`config.mk`:
```
export PLATFORM = ihp-sg13g2
export DESIGN_NAME = bnn_exec_unit
export DESIGN_NICKNAME = d
export VERILOG_FILES = /design/src/rtl/bnn_exec_unit.sv
export SDC_FILE = /design/constraint.sdc
export NUM_CORES = 1
export LEC_CHECK = 0
export ABC_AREA = 1
export BUFFER_PORTS_ARGS = -buffer_cell sg13g2_buf_2
export CAP_MARGIN = 20
export CORE_UTILIZATION = 45
export CTS_CLUSTER_SIZE = 8
export DETAILED_ROUTE_END_ITERATION = 16
export PLACE_DENSITY = 0.67
export SETUP_SLACK_MARGIN = 0.2
export SYNTH_ARGS = -nofsm -noshare
export SYNTH_HDL_FRONTEND = slang
export SYNTH_SLANG_ARGS = --single-unit
```
`constraint.sdc`:
```
create_clock -name clk -period 3.2 [get_ports clk]
set_input_delay 0.48 -clock clk [delete_from_list [all_inputs] [get_ports clk]]
set_output_delay 0.48 -clock clk [all_outputs]
set_load 0.05 [all_outputs]
```
`src/rtl/bnn_exec_unit.sv`:
```
`default_nettype none
// ============================================================================
// Module      : bnn_exec_unit
// Description : Multi-cycle binary-neural-network execute unit. Computes the
//               XNOR-popcount of two operands over POP_PER_CYCLE-bit slices,
//               maintains a saturating signed accumulator, and stalls the
//               pipeline through BusyE while counting.
//               Optional feature macro: BNN_THRESHOLD_EN (THRESH compare).
// Revision    : 1.0 - initial release
// ============================================================================
module bnn_exec_unit #(
    parameter int XLEN          = 32,
    parameter int POP_PER_CYCLE = 8,
    parameter int ACC_W         = 16
) (
    input  logic            clk,
    input  logic            reset,
    input  logic            StartE,
    input  logic [1:0]      FuncE,
    input  logic [XLEN-1:0] OpA_E,
    input  logic [XLEN-1:0] OpB_E,
    input  logic            FlushE,
    output logic            BusyE,
    output logic            DoneE,
    output logic [XLEN-1:0] BNNResult
);

    localparam int N  = XLEN / POP_PER_CYCLE;
    localparam int PW = $clog2(XLEN + 1);
    localparam int KW = (N > 1) ? $clog2(N) : 1;
    // Sum width: room for the sign-extended accumulator plus the +/-XLEN term
    localparam int SW = ((ACC_W > PW + 1) ? ACC_W : PW + 1) + 2;

    localparam logic [1:0] c_S_IDLE  = 2'd0;
    localparam logic [1:0] c_S_COUNT = 2'd1;
    localparam logic [1:0] c_S_DONE  = 2'd2;

    localparam logic [1:0] c_F_XNORPOP = 2'b00;
    localparam logic [1:0] c_F_XNORACC = 2'b01;
    localparam logic [1:0] c_F_ACCCLR  = 2'b10;

    localparam logic [ACC_W-1:0] c_ACC_MAX = {1'b0, {(ACC_W-1){1'b1}}};
    localparam logic [ACC_W-1:0] c_ACC_MIN = {1'b1, {(ACC_W-1){1'b0}}};
    localparam logic [SW-1:0]    c_SAT_MAX = SW'(c_ACC_MAX);
    localparam logic [SW-1:0]    c_SAT_MIN = SW'($signed(c_ACC_MIN));
    localparam logic [SW-1:0]    c_XLEN_S  = SW'(XLEN);

    // Reject illegal parameter combinations at elaboration
    generate
        if ((XLEN % POP_PER_CYCLE) != 0) begin : g_bad_slice
            $error("XLEN must be a multiple of POP_PER_CYCLE");
        end
        if (ACC_W > XLEN) begin : g_bad_accw
            $error("ACC_W must not exceed XLEN");
        end
    endgenerate

    logic [1:0]       r_state;
    logic [1:0]       r_func;
    logic [XLEN-1:0]  r_xnor;     // consumed from the LSB end, one slice per cycle
    logic [KW-1:0]    r_k;
    logic [PW-1:0]    r_pop;
    logic [ACC_W-1:0] r_acc;
    logic [XLEN-1:0]  r_result;

    logic [PW-1:0]    w_slice_pop;
    logic [PW-1:0]    w_pop_final;
    logic [SW-1:0]    w_sum;
    logic [ACC_W-1:0] w_acc_new;
    logic [XLEN-1:0]  w_thr_result;
    logic             w_accept;
    logic             w_last;

    assign w_accept    = (r_state != c_S_COUNT) && StartE && !FlushE;
    assign w_last      = (r_k == KW'(N - 1));
    assign w_pop_final = r_pop + w_slice_pop;

    assign BusyE     = (r_state == c_S_COUNT) || (w_accept && !FuncE[1]);
    assign DoneE     = (r_state == c_S_DONE);
    assign BNNResult = r_result;

    // Popcount of the current slice (low POP_PER_CYCLE bits of the shifter)
    always_comb begin
        w_slice_pop = '0;
        for (int i = 0; i < POP_PER_CYCLE; i++) begin
            w_slice_pop = w_slice_pop + PW'(r_xnor[i]);
        end
    end

    // acc + (2*pop - XLEN), clamped to the signed ACC_W range
    always_comb begin
        w_sum = SW'($signed(r_acc)) + SW'({w_pop_final, 1'b0}) - c_XLEN_S;
        if ($signed(w_sum) > $signed(c_SAT_MAX)) begin
            w_acc_new = c_ACC_MAX;
        end else if ($signed(w_sum) < $signed(c_SAT_MIN)) begin
            w_acc_new = c_ACC_MIN;
        end else begin
            w_acc_new = w_sum[ACC_W-1:0];
        end
    end

`ifdef BNN_THRESHOLD_EN
    // Threshold compare uses the live operand since THRESH commits at accept
    assign w_thr_result = XLEN'($signed(r_acc) >= $signed(OpA_E[ACC_W-1:0]));
`else
    assign w_thr_result = '0;
`endif

    // Control FSM, slice counter, accumulator and result register
    always_ff @(posedge clk) begin
        if (reset) begin
            r_state  <= c_S_IDLE;
            r_func   <= '0;
            r_xnor   <= '0;
            r_k      <= '0;
            r_pop    <= '0;
            r_acc    <= '0;
            r_result <= '0;
        end else if (r_state == c_S_COUNT) begin
            if (FlushE) begin
                r_state <= c_S_IDLE;
            end else begin
                r_pop  <= w_pop_final;
                r_xnor <= r_xnor >> POP_PER_CYCLE;
                r_k    <= r_k + KW'(1);
                if (w_last) begin
                    r_state <= c_S_DONE;
                    if (r_func == c_F_XNORACC) begin
                        r_acc    <= w_acc_new;
                        r_result <= XLEN'($signed(w_acc_new));
                    end else begin
                        r_result <= XLEN'(w_pop_final);
                    end
                end
            end
        end else if (w_accept) begin
            r_func <= FuncE;
            if (FuncE == c_F_XNORPOP || FuncE == c_F_XNORACC) begin
                r_state <= c_S_COUNT;
                r_xnor  <= ~(OpA_E ^ OpB_E);
                r_k     <= '0;
                r_pop   <= '0;
            end else if (FuncE == c_F_ACCCLR) begin
                r_state  <= c_S_DONE;
                r_acc    <= '0;
                r_result <= '0;
            end else begin
                r_state  <= c_S_DONE;
                r_result <= w_thr_result;
            end
        end else begin
            r_state <= c_S_IDLE;
        end
    end

endmodule
`default_nettype wire

```
# After elaboration in Yosys (flattened, before gate mapping)
# Cells that the tools add are included.
classes:
  n_addsub: 11
  magnitude_cmp: 2
  eq_ne: 12
  mux: 32
  n_bitwise: 3
  n_reduce_logical: 15
ops:
  columns: ["operator", "count"]
  rows:
  - ["2-to-1 mux 32 bit", 10]
  - ["2-to-1 mux 16 bit", 9]
  - ["inverter 32 bit", 1]
  - ["bitwise XOR 32 bit", 1]
  - ["2-to-1 mux 6 bit", 4]
  - ["> comparator 18 x 16 -> 1 bit (second input constant)", 1]
  - ["less-than comparator 18 x 16 -> 1 bit (second input constant)", 1]
  - ["2-to-1 mux 2 bit", 9]
  - ["subtractor 17 x 7 -> 18 bit (second input constant)", 1]
  - ["adder 16 x 8 -> 17 bit", 1]
  - ["adder 6 x 1 -> 6 bit", 2]
  - ["adder 5 x 1 -> 6 bit", 1]
  - ["adder 6 bit", 1]
  - ["== test 2 x 1 -> 1 bit (second input constant)", 3]
  - ["== test 2 bit (second input constant)", 3]
  - ["!= test 2 bit (second input constant)", 3]
  - ["AND reduction 6 bit", 1]
  - ["nonzero test 2 bit", 3]
  - ["adder 4 x 1 -> 5 bit", 1]
  - ["adder 3 x 1 -> 4 bit", 1]
  - ["!= test 2 x 1 -> 1 bit (second input constant)", 2]
  - ["AND reduction 4 bit", 1]
  - ["adder 2 x 1 -> 3 bit", 1]
  - ["logical AND 1 bit", 3]
  - ["9 further kinds", 11]
word_totals:
  regBits: 92
  output_inout_bits: 34
  word_cells: 82

# Longest topological paths before layout
# Gate-level depths: netlist of run 1.
depth:
  ltp_word: 17
  mapped_depth: 39
  ltp_nobuf: 39

# Worst setup path after synthesis of run 1
# Ideal clock, no wire load.
synth_timing:
  path_kind: "reg-to-reg"
  startpoint: "reg r_xnor[1]"
  endpoint: "reg r_result[2], in the netlist BNNResult[2]"
  t_arrival_ns: 2.536
  slack_ns: 0.537
  path_stages_with_launch: 32
  cell_sequence: "dfrbpq_1 inv_4 nand2_2 nand3_1 nand2_1 nand2b_1 nand3_1 and2_1 xor2_1 xor2_1 o21ai_1 nand2_1 nand2_2 nand2_2 nand2_2 xor2_1 xnor2_1 nor2b_2 nor2_2 nand2_2 nand2_2 nand3_1 o21ai_1 nand2_2 nand2_2 a21oi_2 nand2_2 buf_8 inv_4 o21ai_1 nand2_2 a21oi_2"
synth_via:
  elab_chain_len: 17
  elab_cells_between_ends: 18
synth_rtl:
  columns: ["element", "line_no", "rtl"]
  rows:
  - ["start: declaration", "60", "logic [XLEN-1:0] r_xnor;"]
  - ["start signal: assignment", "124", "r_xnor <= r_xnor >> POP_PER_CYCLE;"]
  - ["start signal: assignment", "140", "r_xnor <= ~(OpA_E ^ OpB_E);"]
  - ["adder 1 x 1 -> 2 bit (*)", "86", "w_slice_pop = w_slice_pop + PW'(r_xnor[i]);"]
  - ["adder 2 x 1 -> 3 bit (*)", "86", null]
  - ["adder 3 x 1 -> 4 bit (*)", "86", null]
  - ["adder 4 x 1 -> 5 bit (*)", "86", null]
  - ["adder 5 x 1 -> 6 bit (*)", "86", null]
  - ["adder 6 x 1 -> 6 bit (*) (2 in series)", "86", null]
  - ["adder 6 bit (*)", "76", "assign w_pop_final = r_pop + w_slice_pop;"]
  - ["adder 16 x 8 -> 17 bit", "92", "w_sum = SW'($signed(r_acc)) + SW'({w_pop_final, 1'b0}) - c_XLEN_S;"]
  - ["subtractor 17 x 7 -> 18 bit", "92", null]
  - ["less-than comparator 18 x 16 -> 1 bit", "95", "end else if ($signed(w_sum) < $signed(c_SAT_MIN)) begin"]
  - ["2-to-1 mux 16 bit", "95", null]
  - ["2-to-1 mux 16 bit", "93", "if ($signed(w_sum) > $signed(c_SAT_MAX)) begin"]
  - ["2-to-1 mux 32 bit (*)", "128", "if (r_func == c_F_XNORACC) begin"]
  - ["2-to-1 mux 32 bit (*)", "126", "if (w_last) begin"]
  - ["2-to-1 mux 32 bit (*)", "120", "if (FlushE) begin"]
  - ["2-to-1 mux 32 bit (*)", "119", "end else if (r_state == c_S_COUNT) begin"]
  - ["end signal: assignment", "130", "r_result <= XLEN'($signed(w_acc_new));"]
  - ["end signal: assignment", "132", "r_result <= XLEN'(w_pop_final);"]
  - ["end signal: assignment", "149", "r_result <= w_thr_result;"]
  - ["end: declaration", "64", "logic [XLEN-1:0] r_result;"]
# Every way passes the cells marked *; elsewhere a longest branch is shown, timed or not. The select of a mux whose other input is x is not followed.
# A chain may end at the register's enable or synchronous reset.

# Worst setup path in the final report of run 1
layout_timing:
  startpoint: "reg r_xnor[1]"
  endpoint: "reg r_result[6], in the netlist BNNResult[6]"
layout_via:
  elab_chain_len: 17
  elab_cells_between_ends: 18
layout_rtl:
  columns: ["element", "line_no"]
  rows:
  - ["adder 1 x 1 -> 2 bit (*)", "86"]
  - ["adder 2 x 1 -> 3 bit (*)", "86"]
  - ["adder 3 x 1 -> 4 bit (*)", "86"]
  - ["adder 4 x 1 -> 5 bit (*)", "86"]
  - ["adder 5 x 1 -> 6 bit (*)", "86"]
  - ["adder 6 x 1 -> 6 bit (*) (2 in series)", "86"]
  - ["adder 6 bit (*)", "76"]
  - ["adder 16 x 8 -> 17 bit (*)", "92"]
  - ["subtractor 17 x 7 -> 18 bit (*)", "92"]
  - ["less-than comparator 18 x 16 -> 1 bit", "95"]
  - ["2-to-1 mux 16 bit", "95"]
  - ["2-to-1 mux 16 bit (*)", "93"]
  - ["2-to-1 mux 32 bit (*)", "128"]
  - ["2-to-1 mux 32 bit (*)", "126"]
  - ["2-to-1 mux 32 bit (*)", "120"]
  - ["2-to-1 mux 32 bit (*)", "119"]
# Marks and branches as above.

==> results of run 1 <==
-- state kept, by name (all words and copies together) (netlist names) --
| signal | cells |
|---|---|
| r_xnor | 32 |
| r_pop | 6 |
| r_k | 2 |
| BNNResult | 16 |
| r_acc | 16 |
| r_func | 2 |
| r_state | 2 |
-- routing by layer --
metal   GRT usage  vias up  routed length (µm)
Metal5          0        -                   6
Metal4   0.000583        2                 423
Metal3      0.127       83                7770
Metal2      0.200     1950               10300
Metal1          -     2496                   -
-- worst max-delay path: cells and delay by family, from the launching register on --
kind	cells	cell delay (ps)
XOR/XNOR	4	620
flip-flops	1	200
AO/OA/AOI/OAI	5	430
buffers and inverters	4	300
AND/OR/NAND/NOR	18	1380
-- power breakdown --
part | total [mW] | switching [mW] | internal, mW
combinational | 0.337 | 0.198 | 0.140
clock | 1.07 | 0.318 | 0.751
sequential | 1.34 | 0.0144 | 1.33
total | 2.75 | 0.530 | 2.22
-- per-stage QoR --
step | hold WS [ps] | std cells
after floorplan | 262 | 715
after global placement | 272 | 811
after detailed placement | 283 | 811
after CTS | 291 | 840
after global routing | 305 | 857
final | 289 | 857
-- repair_timing --
action / in CTS / in global routing
setup endpoints to repair: 30 / 32
gates cloned: 0 / 0
pin swaps: 3 / 15
setup buffers: 8 / 17
gates resized for setup: 3 / 28
-- logic make-up (layout without fill, tap and decap cells) --
kind of cell | Yosys count | in the layout | share of synthesized area
other | 1 | 76 | 0.000811
buffers and inverters | 95 | 237 | 0.0716
xor gates and xnor gates | 57 | 57 | 0.0925
DFF | 76 | 76 | 0.416
AOI/OAI and AO/OA | 179 | 179 | 0.199
and+or+nand+nor | 232 | 232 | 0.220
-- area by class of cell --
cell class | instances | share of cell area
multi-input combinational | 468 | 0.408
sequential | 76 | 0.325
tie | 76 | 0.0482
inverter | 48 | 0.0241
clock buffer | 17 | 0.0654
timing repair buffer | 168 | 0.126
clock inverter | 4 | 0.00190
-- final timing paths --
check / start / endpoint / slack [ps] / cells past startpoint
setup / recovery: r_xnor[1]$_SDFFE_PP0P_ / BNNResult[6]$_SDFFE_PP0P_ / 140 / 31
hold / removal: r_k[1]$_SDFFE_PP0P_ / r_k[1]$_SDFFE_PP0P_ / 290 / 2
setup reg to reg: r_xnor[1]$_SDFFE_PP0P_ / BNNResult[6]$_SDFFE_PP0P_ / 140 / 31
hold reg to reg: r_k[1]$_SDFFE_PP0P_ / r_k[1]$_SDFFE_PP0P_ / 290 / 2
-- cells in the final DEF (no fill, tap or decap), types with 2 or more instances in the layout --
cell type / Yosys / layout
nand3_1: 24 / 24
buf_2: 1 / 104
nand2_1: 89 / 78
dfrbpq_1: 76 / 74
xor2_1: 24 / 24
nand2_2: 39 / 50
a21oi_1: 71 / 63
inv_2: 1 / 2
inv_4: 2 / 2
and2_1: 2 / 2
a22oi_1: 19 / 19
o21ai_1: 67 / 67
buf_16: 0 / 16
xnor2_1: 33 / 33
buf_8: 1 / 3
dfrbpq_2: 0 / 2
buf_1: 44 / 61
inv_1: 45 / 48
nor3_1: 3 / 3
a21oi_2: 21 / 29
nor2b_1: 14 / 14
tiehi: 1 / 76
nor2_1: 36 / 31
nor2_2: 6 / 11
nand2b_1: 15 / 15
==> results.sh, run 1 <==
export IMPL_status="finished, violations left"
export IMPL_violations="max-fanout violations"
export IMPL_die_h_um=176
export IMPL_grt_pass1_wl_um=28600
export IMPL_critical_path_class="flop to flop"
export IMPL_postRouteAntennaNets=0
export IMPL_cp_common_cell="nand2_2"
export IMPL_root_buffer="buf_8"
export IMPL_die_w_um=176
export IMPL_rsz0062_at_grt="yes"
export IMPL_synth_ff_type="dfrbpq_1"
export IMPL_diodes=0
export IMPL_crit_fanout=4
export IMPL_report_final_slew_viol_count=0
export IMPL_max_slew_worst_pin_slew_ps=399
export IMPL_num_vias=4531
export IMPL_final_nets=925
export IMPL_finalHoldViolCount=0
export IMPL_grt_overflow=0
export IMPL_initial_utilization=0.467
export IMPL_crit_required_ps=3380
export IMPL_p_leak_nw=545
export IMPL_nFillCells=1063
export IMPL_drive_gt1_frac=0.259
export IMPL_finalSetupViolations=0
export IMPL_cp_start_kind="flop"
export IMPL_crit_path_max_incr_delay_ps=200
export IMPL_synth_warnings=1
export IMPL_dp_slack_ps=67.7
export IMPL_syn_inst=640
export IMPL_drv_fanout=1
export IMPL_drc=0
export IMPL_slew_headroom=0.841
export IMPL_area_delta_synth_final_pct=28.0
export IMPL_ios=104
export IMPL_cp_data_arrival_time_ps=3230
export IMPL_clk_insertion_delay_late_ps=300
export IMPL_cap_violations=0
export IMPL_postCtsHoldBufs=0
export IMPL_synthTopCellsByCount="89 x nand2_1, 76 x dfrbpq_1, 71 x a21oi_1"
export IMPL_syn_area_mm2=0.00895
export IMPL_clk_pin_slew_ps=30
export IMPL_grt_max_degree=17
export IMPL_yosysMostFrequentCell="nand2_1"
export IMPL_core_area_mm2=0.0191
export IMPL_track_usage=0.0798
export IMPL_fin_crit_sh=0.955
export IMPL_vdd_drop_max_uv=3090
export IMPL_fin_setup_tns_ps=0
export IMPL_cp_slowest_cell="dfrbpq_2"
export IMPL_antenna_found_initial=0
export IMPL_num_tap_cells=0
export IMPL_synth_seq_cells=76
export IMPL_drt_initial_drc_count=154
export IMPL_cts_made_buffers=17
export IMPL_yosys_area_top_type_share=0.416
export IMPL_register_area_mm2=0.00373
export IMPL_placed_area_mm2=0.0103
export IMPL_fin_crit_ps=3060
export IMPL_cts_tree="built"
export IMPL_clk_path_buf_depth=2
export IMPL_post_route_util=0.598
export IMPL_routed_wl_um=18500
export IMPL_portBuffers=103
export IMPL_wl_per_cell_um=21.6
export IMPL_row_count=36
export IMPL_die_area_mm2=0.0310
export IMPL_synth_distinct_cells=29
export IMPL_setup_ws_ps=143
export IMPL_vias_per_cell=5.29
export IMPL_yosys_top_cells_area="dfrbpq_1 42%, nand2_1 7.2%, a21oi_1 7.2%, o21ai_1 6.8%, xnor2_1 5.4%"
export IMPL_multi_input_area_mm2=0.00468
export IMPL_finalPower_mw=2.75
export IMPL_skew_ps=8.34
export IMPL_crit_path_end_kind="flop"
export IMPL_htreeDepth=4
export IMPL_grt_pass1_vias=4668
export IMPL_pwr_density_cell_mw_per_mm2=240
export IMPL_ys_seq_area_frac=0.416
export IMPL_cts_sinks=76
export IMPL_first_pass_iters=4
export IMPL_hpwlAfterDp_um=14400
export IMPL_gp_congestion=0.558
export IMPL_stdcell_area_mm2=0.0115
export IMPL_synth_largest_area_cell="dfrbpq_1"
export IMPL_hp_class="flop to flop"
export IMPL_avgSynthCellArea_um2=14.0
export IMPL_clock_fmax_mhz=327
No activity file was read; power rests on OpenSTA's default activity.
==> run 2, diff against run 1 <==
--- a/config.mk
+++ b/config.mk
@@ -8,6 +8,7 @@
 export ABC_AREA = 1
 export BUFFER_PORTS_ARGS = -buffer_cell sg13g2_buf_2
 export CAP_MARGIN = 20
+export CORE_MARGIN = 24
 export CORE_UTILIZATION = 45
 export CTS_CLUSTER_SIZE = 8
 export DETAILED_ROUTE_END_ITERATION = 16
==> constraint.sdc (replaced) <==
create_clock -name clk -period 3.9 [get_ports clk]
set_input_delay 0.585 -clock clk [delete_from_list [all_inputs] [get_ports clk]]
set_output_delay 0.585 -clock clk [all_outputs]
set_load 0.05 [all_outputs]
==> run 2 against run 1 <==
- the flow still finishes with violations (max-fanout violations)
- design area down 3.0%
- clock-buffer cell count is the same
- sequential power decreased by 18%
- worst hold slack worse by 3.4 ps
- combinational power fell by 26%
- sequential share of layout area increased by 0.98 points
- critical endpoint is now r_acc[13]$_SDFFE_PP0P_
- largest power group unchanged
==> results.sh, run 2 (same netlist as run 1, synthesis figures left out) <==
export IMPL_fin_setup_tns_ps=0
export IMPL_postRouteAntennaNets=0
export IMPL_cts_sinks=76
export IMPL_p_int_mw=1.80
export IMPL_placed_area_mm2=0.0103
export IMPL_cp_slowest_cell="nand3_1"
export IMPL_cap_violations=0
export IMPL_area_delta_synth_final_pct=24.1
export IMPL_cts_made_buffers=17
export IMPL_grt_overflow=0
export IMPL_fin_crit_ps=3230
export IMPL_drive_gt1_frac=0.230
export IMPL_clk_pin_slew_ps=30
export IMPL_crit_required_ps=4060
export IMPL_finalSetupViolations=0
export IMPL_drv_fanout=1
export IMPL_clk_insertion_delay_late_ps=290
export IMPL_comb_power_share=0.111
export IMPL_final_nets=898
export IMPL_cp_common_cell="nand2_2"
export IMPL_violations="max-fanout violations"
export IMPL_layout_cells_most_common_list="103 x buf_2, 89 x nand2_1, 76 x dfrbpq_1, 76 x tiehi, 71 x a21oi_1"
export IMPL_htreeDepth=4
export IMPL_p_seq_frac=0.495
export IMPL_dp_slack_ps=691
export IMPL_crit_path_start="r_xnor[0]$_SDFFE_PP0P_"
export IMPL_hpwlAfterDp_um=15300
export IMPL_first_pass_iters=4
export IMPL_die_h_um=189
export IMPL_crit_fanout=7
export IMPL_fin_crit_sh=0.828
export IMPL_pwr_density_cell_mw_per_mm2=200
export IMPL_wl_per_cell_um=22.4
export IMPL_die_area_mm2=0.0357
export IMPL_vias_per_cell=5.34
export IMPL_max_slew_worst_pin_slew_ps=498
export IMPL_hp_class="flop to flop"
export IMPL_ios=104
export IMPL_clk_path_buf_depth=2
export IMPL_portBuffers=103
export IMPL_routed_wl_um=18600
export IMPL_report_final_slew_viol_count=0
export IMPL_core_area_mm2=0.0191
export IMPL_p_leak_nw=561
export IMPL_drc=0
export IMPL_cp_start_kind="flop"
export IMPL_num_vias=4432
export IMPL_vdd_drop_max_uv=2110
export IMPL_drt_initial_drc_count=226
export IMPL_stdcell_area_mm2=0.0111
export IMPL_finalHoldViolCount=0
export IMPL_power_switching_mw=0.424
export IMPL_setup_ws_ps=670
export IMPL_cp_data_arrival_time_ps=3400
export IMPL_crit_path_max_incr_delay_ps=280
export IMPL_grt_max_degree=17
export IMPL_cp_num_buf_inv=1
export IMPL_grt_pass1_wl_um=29100
export IMPL_p_clk_frac=0.394
export IMPL_cts_resized=0
export IMPL_largest_reg_flops=32
export IMPL_track_usage=0.0705
export IMPL_rsz0062_at_grt="no"
export IMPL_largest_register="r_xnor"
export IMPL_r2r_start="r_xnor[0]$_SDFFE_PP0P_"
export IMPL_crit_path_end_kind="flop"
export IMPL_root_buffer="buf_8"
export IMPL_status="finished, violations left"
export IMPL_skew_ps=4.52
export IMPL_swShare=0.190
export IMPL_slew_headroom=0.801
export IMPL_diodes=0
export IMPL_critical_path_class="flop to flop"
export IMPL_postCtsHoldBufs=0
export IMPL_cts_tree="built"
export IMPL_gp_congestion=0.557
export IMPL_antenna_found_initial=0
export IMPL_holdCritStartpoint="r_k[1]$_SDFFE_PP0P_"
export IMPL_cts_setup_buffers=0
export IMPL_num_tap_cells=0
export IMPL_row_count=36
export IMPL_die_w_um=189
export IMPL_grt_pass1_vias=4650
export IMPL_crit_family="simple AND/OR/NAND/NOR gates"
export IMPL_clock_fmax_mhz=310
export IMPL_initial_utilization=0.467
export IMPL_final_common_cell="buf_2"
run 2: worst register-to-register path: cells and delay by family (launching register included):
kind                      cells  stage delay (ps)
DFF                           1              210
buffers and inverters         1               40
xor gates and xnor gates      4              760
and+or+nand+nor              22             1810
AOI/OAI and AO/OA             3              260
run 2: through the flow:
stage / utilization / hold WS [ps] / instances / total power, mW
global placement: 0.540 / 273 / 809 / 1.35
floorplan: - / 262 / 715 / 1.29
finish: 0.580 / 285 / 830 / 2.23
CTS: 0.580 / 294 / 830 / 2.24
detailed placement: 0.540 / 286 / 809 / 1.36
global route: 0.580 / 304 / 830 / 2.30
run 2: worst paths after layout:
kind	end	slack [ps]	depth (start not counted)
max reg2reg	r_acc[13]$_SDFFE_PP0P_	670	30
min reg2reg	r_k[1]$_SDFFE_PP0P_	290	2
max	r_acc[13]$_SDFFE_PP0P_	670	30
min	r_k[1]$_SDFFE_PP0P_	290	2
run 2: power groups by stage:
stage	registers (mW)	logic (mW)	clock network (mW)
global placement	1.11	0.238	0
global route	1.10	0.275	0.922
finish	1.10	0.248	0.877
CTS	1.10	0.246	0.891
floorplan	1.11	0.179	0
detailed placement	1.11	0.244	0
run 2: area by class of cell:
class | instances | area, µm²
multi-input cells | 468 | 4580
clock inverters | 4 | 21.8
repair buffers | 141 | 1210
clock buffers | 17 | 749
inverters | 48 | 274
flip-flops and latches | 76 | 3720
fillers | 1080 | 8030
tie cells | 76 | 552
run 2: per-layer routing:
layer / up-vias / wire length [µm] / track usage / part of all wire
Metal3: 51 / 8310 / 0.116 / 0.45
Metal5: - / 0 / 0 / 0
Metal1: 2444 / - / - / -
Metal2: 1937 / 10100 / 0.171 / 0.54
Metal4: 0 / 259 / 0 / 0.014
